--- config.mk ---
export PLATFORM = ihp-sg13g2
export DESIGN_NAME = sap_ctrl_seq
export DESIGN_NICKNAME = d
export VERILOG_FILES = /design/src/rtl/sap_ctrl_seq.sv
export SDC_FILE = /design/constraint.sdc
export NUM_CORES = 1
export LEC_CHECK = 0
export BUFFER_PORTS_ARGS = -buffer_cell sg13g2_buf_2
export CORE_AREA = 25 25 88 91
export CTS_CLUSTER_DIAMETER = 120
export DETAILED_ROUTE_END_ITERATION = 6
export DIE_AREA = 0 0 113 116
export PLACE_DENSITY = 0.53
export SLEW_MARGIN = 30
export SYNTH_ARGS = -nofsm -noshare
export SYNTH_HDL_FRONTEND = slang
export SYNTH_SLANG_ARGS = --single-unit
--- constraint.sdc ---
create_clock -name i_clk -period 0.89 [get_ports i_clk]
set_clock_uncertainty 0.1 [all_clocks]
set_input_delay 0 -clock i_clk [delete_from_list [all_inputs] [get_ports i_clk]]
set_output_delay 0 -clock i_clk [all_outputs]
set_load 0.01 [all_outputs]
--- src/rtl/sap_ctrl_seq.sv ---
// SAP controller-sequencer: one-hot T1..T6 ring plus opcode decode into the datapath control word.
// Optional JMP (opcode 0011) is compiled in when SAP_CTRL_JMP_EN is defined.
module sap_ctrl_seq (
    input  logic       i_clk,
    input  logic       i_clr_n,
    input  logic       i_run,
    input  logic [3:0] i_opcode,
    output logic [5:0] o_t_state,
    output logic       o_halted,
    output logic       o_cp,
    output logic       o_ep,
    output logic       o_lm_n,
    output logic       o_ce_n,
    output logic       o_li_n,
    output logic       o_ei_n,
    output logic       o_la_n,
    output logic       o_ea,
    output logic       o_su,
    output logic       o_eu,
    output logic       o_lb_n,
    output logic       o_lo_n,
    output logic       o_jp
);

    typedef enum logic [5:0] {
        T1 = 6'b000001,
        T2 = 6'b000010,
        T3 = 6'b000100,
        T4 = 6'b001000,
        T5 = 6'b010000,
        T6 = 6'b100000
    } t_state_e;

    localparam logic [3:0] OP_LDA = 4'b0000;
    localparam logic [3:0] OP_ADD = 4'b0001;
    localparam logic [3:0] OP_SUB = 4'b0010;
    localparam logic [3:0] OP_JMP = 4'b0011;
    localparam logic [3:0] OP_OUT = 4'b1110;
    localparam logic [3:0] OP_HLT = 4'b1111;

    t_state_e r_state;
    logic     r_halted;

    // Active-high internal strobes; active-low ports are inverted at the boundary.
    logic w_live;
    logic w_cp, w_ep, w_lm, w_ce, w_li, w_ei, w_la, w_ea, w_su, w_eu, w_lb, w_lo;
`ifdef SAP_CTRL_JMP_EN
    logic w_jp;
`endif

    // Ring counter and sticky halt flag; HLT freezes the ring in T4.
    always_ff @(posedge i_clk or negedge i_clr_n) begin
        if (!i_clr_n) begin
            r_state  <= T1;
            r_halted <= 1'b0;
        end else if (i_run && !r_halted) begin
            if ((r_state == T4) && (i_opcode == OP_HLT)) begin
                r_halted <= 1'b1;
            end else begin
                case (r_state)
                    T1:      r_state <= T2;
                    T2:      r_state <= T3;
                    T3:      r_state <= T4;
                    T4:      r_state <= T5;
                    T5:      r_state <= T6;
                    T6:      r_state <= T1;
                    default: r_state <= T1;
                endcase
            end
        end else begin
            r_state  <= r_state;
            r_halted <= r_halted;
        end
    end

    // Gating with clr_n makes the word inactive the instant reset asserts.
    assign w_live = i_clr_n & i_run & ~r_halted;

    // Control word decode from ring state and opcode.
    always_comb begin
        w_cp = 1'b0; w_ep = 1'b0; w_lm = 1'b0; w_ce = 1'b0;
        w_li = 1'b0; w_ei = 1'b0; w_la = 1'b0; w_ea = 1'b0;
        w_su = 1'b0; w_eu = 1'b0; w_lb = 1'b0; w_lo = 1'b0;
`ifdef SAP_CTRL_JMP_EN
        w_jp = 1'b0;
`endif
        if (w_live) begin
            case (r_state)
                T1: begin w_ep = 1'b1; w_lm = 1'b1; end
                T2: begin w_cp = 1'b1; end
                T3: begin w_ce = 1'b1; w_li = 1'b1; end
                T4: begin
                    case (i_opcode)
                        OP_LDA, OP_ADD, OP_SUB: begin w_ei = 1'b1; w_lm = 1'b1; end
                        OP_OUT:                 begin w_ea = 1'b1; w_lo = 1'b1; end
`ifdef SAP_CTRL_JMP_EN
                        OP_JMP:                 begin w_ei = 1'b1; w_jp = 1'b1; end
`endif
                        default:                begin w_ei = 1'b0; end
                    endcase
                end
                T5: begin
                    case (i_opcode)
                        OP_LDA:         begin w_ce = 1'b1; w_la = 1'b1; end
                        OP_ADD, OP_SUB: begin w_ce = 1'b1; w_lb = 1'b1; w_su = (i_opcode == OP_SUB); end
                        default:        begin w_ce = 1'b0; end
                    endcase
                end
                T6: begin
                    case (i_opcode)
                        OP_ADD, OP_SUB: begin w_eu = 1'b1; w_la = 1'b1; w_su = (i_opcode == OP_SUB); end
                        default:        begin w_eu = 1'b0; end
                    endcase
                end
                default: begin w_ep = 1'b0; end
            endcase
        end else begin
            w_ep = 1'b0;
        end
    end

    assign o_t_state = r_state;
    assign o_halted  = r_halted;
    assign o_cp      = w_cp;
    assign o_ep      = w_ep;
    assign o_lm_n    = ~w_lm;
    assign o_ce_n    = ~w_ce;
    assign o_li_n    = ~w_li;
    assign o_ei_n    = ~w_ei;
    assign o_la_n    = ~w_la;
    assign o_ea      = w_ea;
    assign o_su      = w_su;
    assign o_eu      = w_eu;
    assign o_lb_n    = ~w_lb;
    assign o_lo_n    = ~w_lo;
`ifdef SAP_CTRL_JMP_EN
    assign o_jp      = w_jp;
`else
    assign o_jp      = 1'b0;
`endif

endmodule
==> impl_metrics.py, run 1 <==
metrics = {
    "synthesis": {
        "yosysSeqAreaShare_pct": 34.0,
        "synth_top_area_share_pct": 34.0,
        "syn_nets": 78,
        "ys_warn_count": 1,
        "ys_ff_latch": 7,
        "synth_area_um2": 1010,
        "avgSynthCellArea_um2": 14.2,
        "ys.flop_type": "dfrbpq_1",
        "synth_top_area_cell": "dfrbpq_1",
        "ys_top_cells_by_area": "dfrbpq_1 (34%), mux2_1 (9.0%), and2_1 (5.4%)",
        "ys_types": 26,
        "syn_inst": 71,
    },
    "detailed_routing": {
        "wirelength_mm": 3.23,
        "drt-initial-drc-count": 29,
        "detail_route.wl_per_cell_um": 23.9,
        "drt_pass1_iterations": 4,
        "via_per_inst": 5.09,
        "drc": 0,
        "postRouteAntennaNets": 0,
        "vias": 687,
    },
    "die": {
        "die_w_um": 113,
        "design.core.area_um2": 4010,
        "n_tap_cell": 0,
        "num_rows": 17,
        "start_util_pct": 25.2,
        "dieArea_um2": 13100,
        "die_h_um": 116,
        "ios": 27,
    },
    "clock_tree": {
        "cts_tree": "built",
        "numCtsBuffers": 3,
        "h-tree-depth": 1,
        "clockBufferDepth": 2,
        "clkSlewWorstSetupHoldPaths_ps": 50,
        "clock_sinks": 7,
        "cts-root-buf": "buf_2",
        "clk_latency_ps": 150,
    },
    "sta": {
        "maxSlewHeadroom_pct": 91.6,
        "hold_violations": 0,
        "setup_viol": 19,
        "max_clock_freq_mhz": 937,
        "finalSetupTns_ps": -2420,
        "min_period_ps": 1070,
        "rsz0062_at_grt": "yes",
        "worst_pin_slew_ps": 210,
        "drv_fanout": 0,
        "fin_ws_ps": -177,
        "maxSlewViolCount": 0,
        "post-route-period-util_pct": 120,
    },
    "critical_path": {
        "critPathMaxFanout": 5,
        "critPathCaptureType": "output port",
        "cp-start-kind": "flip-flop",
        "worstPathArrival_ps": 970,
        "crit_type": "reg -> out",
        "r2r_cells": 5,
        "cp.required_ps": 790,
    },
    "worst_hold_path": {
        "whs_path_depth": 4,
        "min_path_type": "in -> reg",
    },
    "power_and_ir_drop": {
        "ir_worst_vdd_mv": 3.87,
        "power.total_mw": 1.40,
        "powerDensity_nw_per_um2": 845,
        "switching_share_pct": 32.0,
        "comb_power_share_pct": 48.2,
        "pwr-share-seq_pct": 41.6,
        "power_leakage_nw": 153,
        "pwr-share-clk_pct": 10.2,
        "p_switching_uw": 448,
        "internal-power_uw": 952,
    },
    "place": {
        "portBuffers": 25,
        "placed_cell_area_um2": 1440,
        "dp.cells": 122,
        "dp_hpwl_mm": 2.51,
        "finalWeightedCongestion": 0.512,
    },
    "outcome": {
        "violations": "negative setup slack",
        "outcome": "finished with violations",
    },
    "job": {
        "cap_violations": 0,
    },
    "finish": {
        "fin_util_pct": 41.3,
        "fillers": 272,
        "multi_input_area_um2": 709,
        "instances_no_fill": 135,
        "area_growth_syn_to_layout_pct": 64.2,
        "diodes": 0,
        "num-nets-final": 143,
        "drive_gt1_share_pct": 48.1,
        "seq_area_um2": 356,
        "fin_area_um2": 1660,
    },
    "grt": {
        "grt_use_total_pct": 3.52,
        "antenna_found_initial": 0,
        "overflow": 0,
        "grt_pass1_wl_mm": 4.89,
        "grt_pass1_vias": 734,
        "grt_max_degree": 8,
    },
}
[power groups by stage]
stage | logic, mW | registers [mW] | clock network (mW)
6_report | 0.674 | 0.582 | 0.143
5_1_grt | 0.755 | 0.588 | 0.163
4_1_cts | 0.653 | 0.575 | 0.146
3_5_place_dp | 0.527 | 0.576 | 0
3_3_place_gp | 0.529 | 0.575 | 0
2_1_floorplan | 0.256 | 0.599 | 0
[routing by layer]
metal   vias to the layer above  wire length, um  track usage (%)
Metal1                      383                -                -
Metal2                      295             1990             9.39
Metal3                        9             1220             5.12
Metal4                        0               18                0
Metal5                        -                0                0
[Yosys cell counts, types with 2 or more instances]
cell type / n
a21oi_1: 5
mux2_1: 5
nand2_1: 6
dfrbpq_1: 7
o21ai_1: 4
nor2_1: 2
nand3_1: 3
nor2b_1: 2
nor3_1: 4
nand3b_1: 3
nor4_1: 2
inv_1: 4
nor4_2: 2
or2_1: 2
nand2b_1: 4
and2_1: 6
[cell families after synthesis]
logic type / share of synthesized area (%)
AND/OR/NAND/NOR: 43.0
flip-flops: 34.0
multiplexers: 8.99
AO/OA/AOI/OAI: 10.4
other: 0.719
buffers and inverters: 2.88
[sequential cells by signal (all words and copies together), names as in the netlist]
signal     count
o_halted       1
o_t_state      6
[cells in the final DEF, fill, tap and decap left out, drive strengths merged, types with 3 or more instances in the layout]
master  count
nand3       3
and2        6
nor3        5
mux2        5
buf        63
inv         5
nor4        4
o21ai       4
dfrbpq      7
nor2b       3
a21oi       5
nand3b      3
nand2       6
nand2b      5
[path summary, 6_finish.rpt]
path	from	end	slack [ps]
min in group asynchronous	i_clr_n	o_t_state[1]	160
max in group asynchronous	i_clr_n	o_t_state[2]	500
min	i_opcode[0]	o_t_state[4]	70
max	o_t_state[1]	o_lm_n	-180
min reg2reg	o_t_state[0]	o_t_state[0]	250
max reg2reg	o_t_state[2]	o_t_state[5]	-140
[what timing repair did]
action / in CTS / in global routing
pin swaps: 4 / 5
setup endpoints to repair: 18 / 19
hold buffers: 1 / 0
resized for setup: 18 / 8
endpoints found under the hold margin: 1 / 0
setup buffers: 8 / 1
[worst max-delay path, cell delays in order (launching register included)]
cell and delay [ps]:
dfrbpq_2 210, nor4_2 140, buf_2 120, and2_2 120
and2_2 110, a21oi_2 30, buf_2 90
[per-stage QoR]
stage               hold WS, ps  worst slack, ps
global placement            100            -57.9
global route               95.3             -256
detailed placement          110            -65.7
CTS                        60.1             -179
finish                     70.6             -177
floorplan                 -66.8            -63.3
[area by class of cell]
cell class              instances  share of cell area (%)
clock buffers                   3                    1.64
inverters                       4                    1.42
tie cells                       1                   0.438
flip-flops and latches          7                    21.5
multi-input cells              58                    42.8
clock inverters                 1                   0.329
repair buffers                 61                    31.9
No activity file was read; power rests on OpenSTA's default activity.
==> inputs of run 2 (changes only) <==
- CTS_BUF_LIST: default -> sg13g2_buf_8
==> run 2 against run 1 <==
The flow still finishes with violations (negative setup slack). Global-route usage is essentially flat. Flip-flop and latch count is the same. Critical path depth is the same. Cell count shrank 0.74%. Largest cell class unchanged. Largest power group unchanged.
==> impl_metrics.py, run 2 (synthesis results as in run 1) <==
metrics = {
    "critical_path": {
        "critPathMaxStageDelay_ps": 190,
        "critPathMaxFanout": 5,
        "critPathSlowestCell": "dfrbpq_2",
        "critPathCaptureType": "output port",
        "crit_chain": "nor4_2 -> buf_2 -> and2_2 -> and2_2 -> a21oi_2 -> buf_2",
        "cp-start-kind": "flip-flop",
        "worstPathArrival_ps": 940,
        "r2r_slack_ps": -120,
        "crit_type": "reg -> out",
        "cp.required_ps": 790,
    },
    "outcome": {
        "outcome": "finished with violations",
        "violations": "negative setup slack",
    },
    "grt": {
        "grt_max_degree": 8,
        "overflow": 0,
        "grt_pass1_vias": 738,
        "antenna_found_initial": 0,
        "grt_use_total_pct": 3.51,
        "grt_pass1_wl_mm": 4.86,
    },
    "clock_tree": {
        "h-tree-depth": 1,
        "clkSlewWorstSetupHoldPaths_ps": 20,
        "cts_tree": "built",
        "clockBufferDepth": 2,
        "clk_latency_ps": 120,
        "clock_sinks": 7,
        "cts-root-buf": "buf_8",
        "numCtsBuffers": 3,
    },
    "detailed_routing": {
        "detail_route.wl_per_cell_um": 23.8,
        "drt_pass1_iterations": 3,
        "via_per_inst": 5.14,
        "drc": 0,
        "postRouteAntennaNets": 0,
        "vias": 689,
        "wl_metal4_um": 2,
        "metal2_length_mm": 1.95,
        "drt-initial-drc-count": 29,
        "wl_metal3_mm": 1.24,
        "wirelength_mm": 3.19,
    },
    "die": {
        "die_h_um": 116,
        "n_tap_cell": 0,
        "die_w_um": 113,
        "dieArea_um2": 13100,
        "start_util_pct": 25.2,
        "ios": 27,
        "design.core.area_um2": 4010,
        "num_rows": 17,
    },
    "sta": {
        "rsz0062_at_grt": "yes",
        "holdWs_ps": 104,
        "setup_viol": 19,
        "fin_ws_ps": -149,
        "max_clock_freq_mhz": 962,
        "maxSlewViolCount": 0,
        "maxSlewHeadroom_pct": 91.5,
        "finalSetupTns_ps": -1920,
        "min_period_ps": 1040,
        "post-route-period-util_pct": 117,
        "hold_violations": 0,
        "worst_pin_slew_ps": 213,
        "drv_fanout": 0,
    },
    "finish": {
        "final_cell_mix": "buf_2 (32), buf_1 (26), dfrbpq_2 (7)",
        "instances_no_fill": 134,
        "mostFrequentLayoutCell": "buf_2",
        "diodes": 0,
        "seq_area_um2": 356,
        "multi_input_area_um2": 704,
        "num-nets-final": 142,
        "largest_reg_flops": 6,
        "drive_gt1_share_pct": 47.0,
        "fillers": 266,
        "area_growth_syn_to_layout_pct": 67.1,
    },
    "power_and_ir_drop": {
        "powerDensity_nw_per_um2": 945,
        "power.total_mw": 1.59,
        "ir_worst_vdd_mv": 4.21,
        "power_leakage_nw": 153,
    },
    "worst_hold_path": {
        "min_path_type": "in -> reg",
    },
    "place": {
        "dp_hpwl_mm": 2.51,
        "portBuffers": 25,
        "finalWeightedCongestion": 0.512,
        "dp_slack_ps": -65.7,
        "dp.cells": 122,
    },
    "job": {
        "cap_violations": 0,
    },
}
-- run 2: cell types whose count changed in the layout (fill, tap and decap cells not counted) --
cell	before	now
buf_2	36	32
nand2b_2	2	1
nand2b_1	3	4
buf_8	1	4
-- run 2: power by group --
part	internal (mW)	switching, mW	total (mW)
Combinational	0.341	0.327	0.668
Sequential	0.537	0.0454	0.583
Clock	0.251	0.0911	0.342
-- run 2: final timing paths --
path | cells after the start | start | end
max | 6 | o_t_state[1] | o_lm_n
min | 4 | i_opcode[0] | o_t_state[4]
max reg2reg | 5 | o_t_state[2] | o_t_state[5]
min reg2reg | 1 | o_t_state[0] | o_t_state[0]
max in group asynchronous | 2 | i_clr_n | o_t_state[2]
min in group asynchronous | 2 | i_clr_n | o_t_state[1]
-- run 2: area by class of cell --
class                           instances  area share, %
Timing Repair Buffer                   60           30.8
Multi-Input combinational cell         58           41.8
Clock inverter                          1          0.323
Inverter                                4           1.40
Tie cell                                1          0.431
Clock buffer                            3           4.20
Sequential cell                         7           21.1
-- run 2: timing repair --
action,in CTS,in global routing
setup endpoints to repair,18,19
resized for setup,17,7
pin swaps,5,6
hold buffers,1,0
setup buffers,7,1
hold endpoints to repair,1,0
-- run 2: worst max-delay path, delay by kind of cell, from the launching register on --
kind,cells,cell delay (ps)
AOI/OAI and AO/OA,1,30
buffers and inverters,2,220
DFF,1,190
and+or+nand+nor,3,380
-- run 2: routing by layer --
| metal | up-vias | part of all wire, % | GRT usage [%] |
|---|---|---|---|
| Metal1 | 382 | - | - |
| Metal2 | 305 | 61 | 9.21 |
| Metal4 | 0 | 0.063 | 0 |
| Metal5 | - | 0 | 0 |
| Metal3 | 2 | 39 | 5.21 |
-- run 2: per-stage QoR --
stage	utilization, %	cell area (um^2)
3_3_place_gp	35.8	1440
6_report	42.0	1690
5_1_grt	42.0	1690
2_1_floorplan	-	1020
3_5_place_dp	35.8	1440
4_1_cts	41.4	1660
==> inputs of run 3 (changes only) <==
- SKIP_CTS_REPAIR_TIMING: default -> 1
==> run 3 against run 2 <==
The flow still finishes with violations (negative setup slack). Register-to-register slack about the same. Global-route usage down 0.31 points. Routed wire length down 2.4%. Worst setup slack worse by 21 ps. Highest routed layer unchanged.
==> impl_metrics.py, run 3 (synthesis results as in run 1) <==
metrics = {
    "detailed_routing": {
        "drt-initial-drc-count": 14,
        "wirelength_mm": 3.11,
        "detail_route.wl_per_cell_um": 23.7,
        "via_per_inst": 5.19,
        "wl_metal4_um": 8,
        "drt_pass1_iterations": 4,
        "metal2_length_mm": 1.88,
        "vias": 680,
        "drc": 0,
        "wl_metal3_mm": 1.22,
        "postRouteAntennaNets": 0,
    },
    "outcome": {
        "violations": "negative setup slack",
        "outcome": "finished with violations",
    },
    "place": {
        "portBuffers": 25,
        "dp_hpwl_mm": 2.51,
        "placed_cell_area_um2": 1440,
        "finalWeightedCongestion": 0.512,
        "dp_slack_ps": -65.7,
        "dp.cells": 122,
    },
    "job": {
        "cap_violations": 0,
    },
    "die": {
        "start_util_pct": 25.2,
        "n_tap_cell": 0,
        "ios": 27,
        "die_h_um": 116,
        "design.core.area_um2": 4010,
        "num_rows": 17,
        "dieArea_um2": 13100,
        "die_w_um": 113,
    },
    "sta": {
        "worst_pin_slew_ps": 208,
        "fin_ws_ps": -170,
        "max_clock_freq_mhz": 943,
        "min_period_ps": 1060,
        "maxSlewViolCount": 0,
        "maxSlewHeadroom_pct": 91.7,
        "hold_violations": 0,
        "finalSetupTns_ps": -2070,
        "post-route-period-util_pct": 119,
        "setup_viol": 19,
        "rsz0062_at_grt": "yes",
        "drv_fanout": 0,
        "holdWs_ps": 92.3,
    },
    "finish": {
        "area_growth_syn_to_layout_pct": 65.1,
        "drive_gt1_share_pct": 48.1,
        "mostFrequentLayoutCell": "buf_2",
        "largest_reg_flops": 6,
        "instances_no_fill": 131,
        "final_cell_mix": "buf_2 (33), buf_1 (22), dfrbpq_2 (6)",
        "fillers": 265,
        "num-nets-final": 139,
        "fin_area_um2": 1670,
        "diodes": 0,
        "fin_util_pct": 41.5,
    },
    "critical_path": {
        "critPathCaptureType": "output port",
        "worstPathArrival_ps": 960,
        "cp.required_ps": 790,
        "crit_type": "reg -> out",
        "critPathMaxFanout": 5,
        "cp-start-kind": "flip-flop",
    },
    "worst_hold_path": {
        "min_path_type": "in -> reg",
    },
    "power_and_ir_drop": {
        "power_leakage_nw": 154,
        "power.total_mw": 1.57,
        "ir_worst_vdd_mv": 4.18,
        "powerDensity_nw_per_um2": 945,
    },
    "grt": {
        "grt_pass1_vias": 691,
        "overflow": 0,
        "antenna_found_initial": 0,
        "grt_pass1_wl_mm": 4.40,
        "grt_max_degree": 8,
        "grt_use_total_pct": 3.19,
    },
    "clock_tree": {
        "h-tree-depth": 1,
        "cts_tree": "built",
        "clkSlewWorstSetupHoldPaths_ps": 20,
        "clk_latency_ps": 120,
        "numCtsBuffers": 3,
        "clock_sinks": 7,
        "clockBufferDepth": 2,
        "cts-root-buf": "buf_8",
    },
}
-- run 3: cell type report --
cell class / instances / area (um^2) / share of cell area [%]
tie: 1 / 7.26 / 0.436
sequential: 7 / 354 / 21.2
clock buffer: 3 / 70.8 / 4.25
timing repair buffer: 57 / 499 / 30.0
multi-input combinational: 58 / 706 / 42.4
inverter: 4 / 23.6 / 1.42
clock inverter: 1 / 5.44 / 0.327
-- run 3: critical path: stages (launching register included) --
cell and delay (ps):
dfrbpq_2 200, nor4_2 160, buf_2 130, and2_2 120, and2_2 110, a21oi_2 30
buf_2 90
-- run 3: final timing paths --
| check | end | from | cells after the start | slack, ps |
|---|---|---|---|---|
| hold / removal | o_t_state[4] | i_opcode[0] | 4 | 90 |
| max in group asynchronous | o_t_state[2] | i_clr_n | 2 | 470 |
| hold reg to reg | o_t_state[0] | o_t_state[0] | 1 | 240 |
| min in group asynchronous | o_t_state[1] | i_clr_n | 2 | 200 |
| setup reg to reg | o_t_state[5] | o_t_state[1] | 4 | -130 |
| setup / recovery | o_lm_n | o_t_state[1] | 6 | -170 |
-- run 3: layer usage --
| layer | track usage (%) | part of all wire [%] |
|---|---|---|
| Metal3 | 5.04 | 39 |
| Metal2 | 8.02 | 61 |
| Metal4 | 0 | 0.26 |
| Metal5 | 0 | 0 |
-- run 3: where the power goes --
part           internal (mW)  total (mW)  switching [mW]
Clock                  0.250       0.339          0.0888
Sequential             0.537       0.584          0.0466
Combinational          0.333       0.651           0.318
Total                   1.12        1.57           0.453
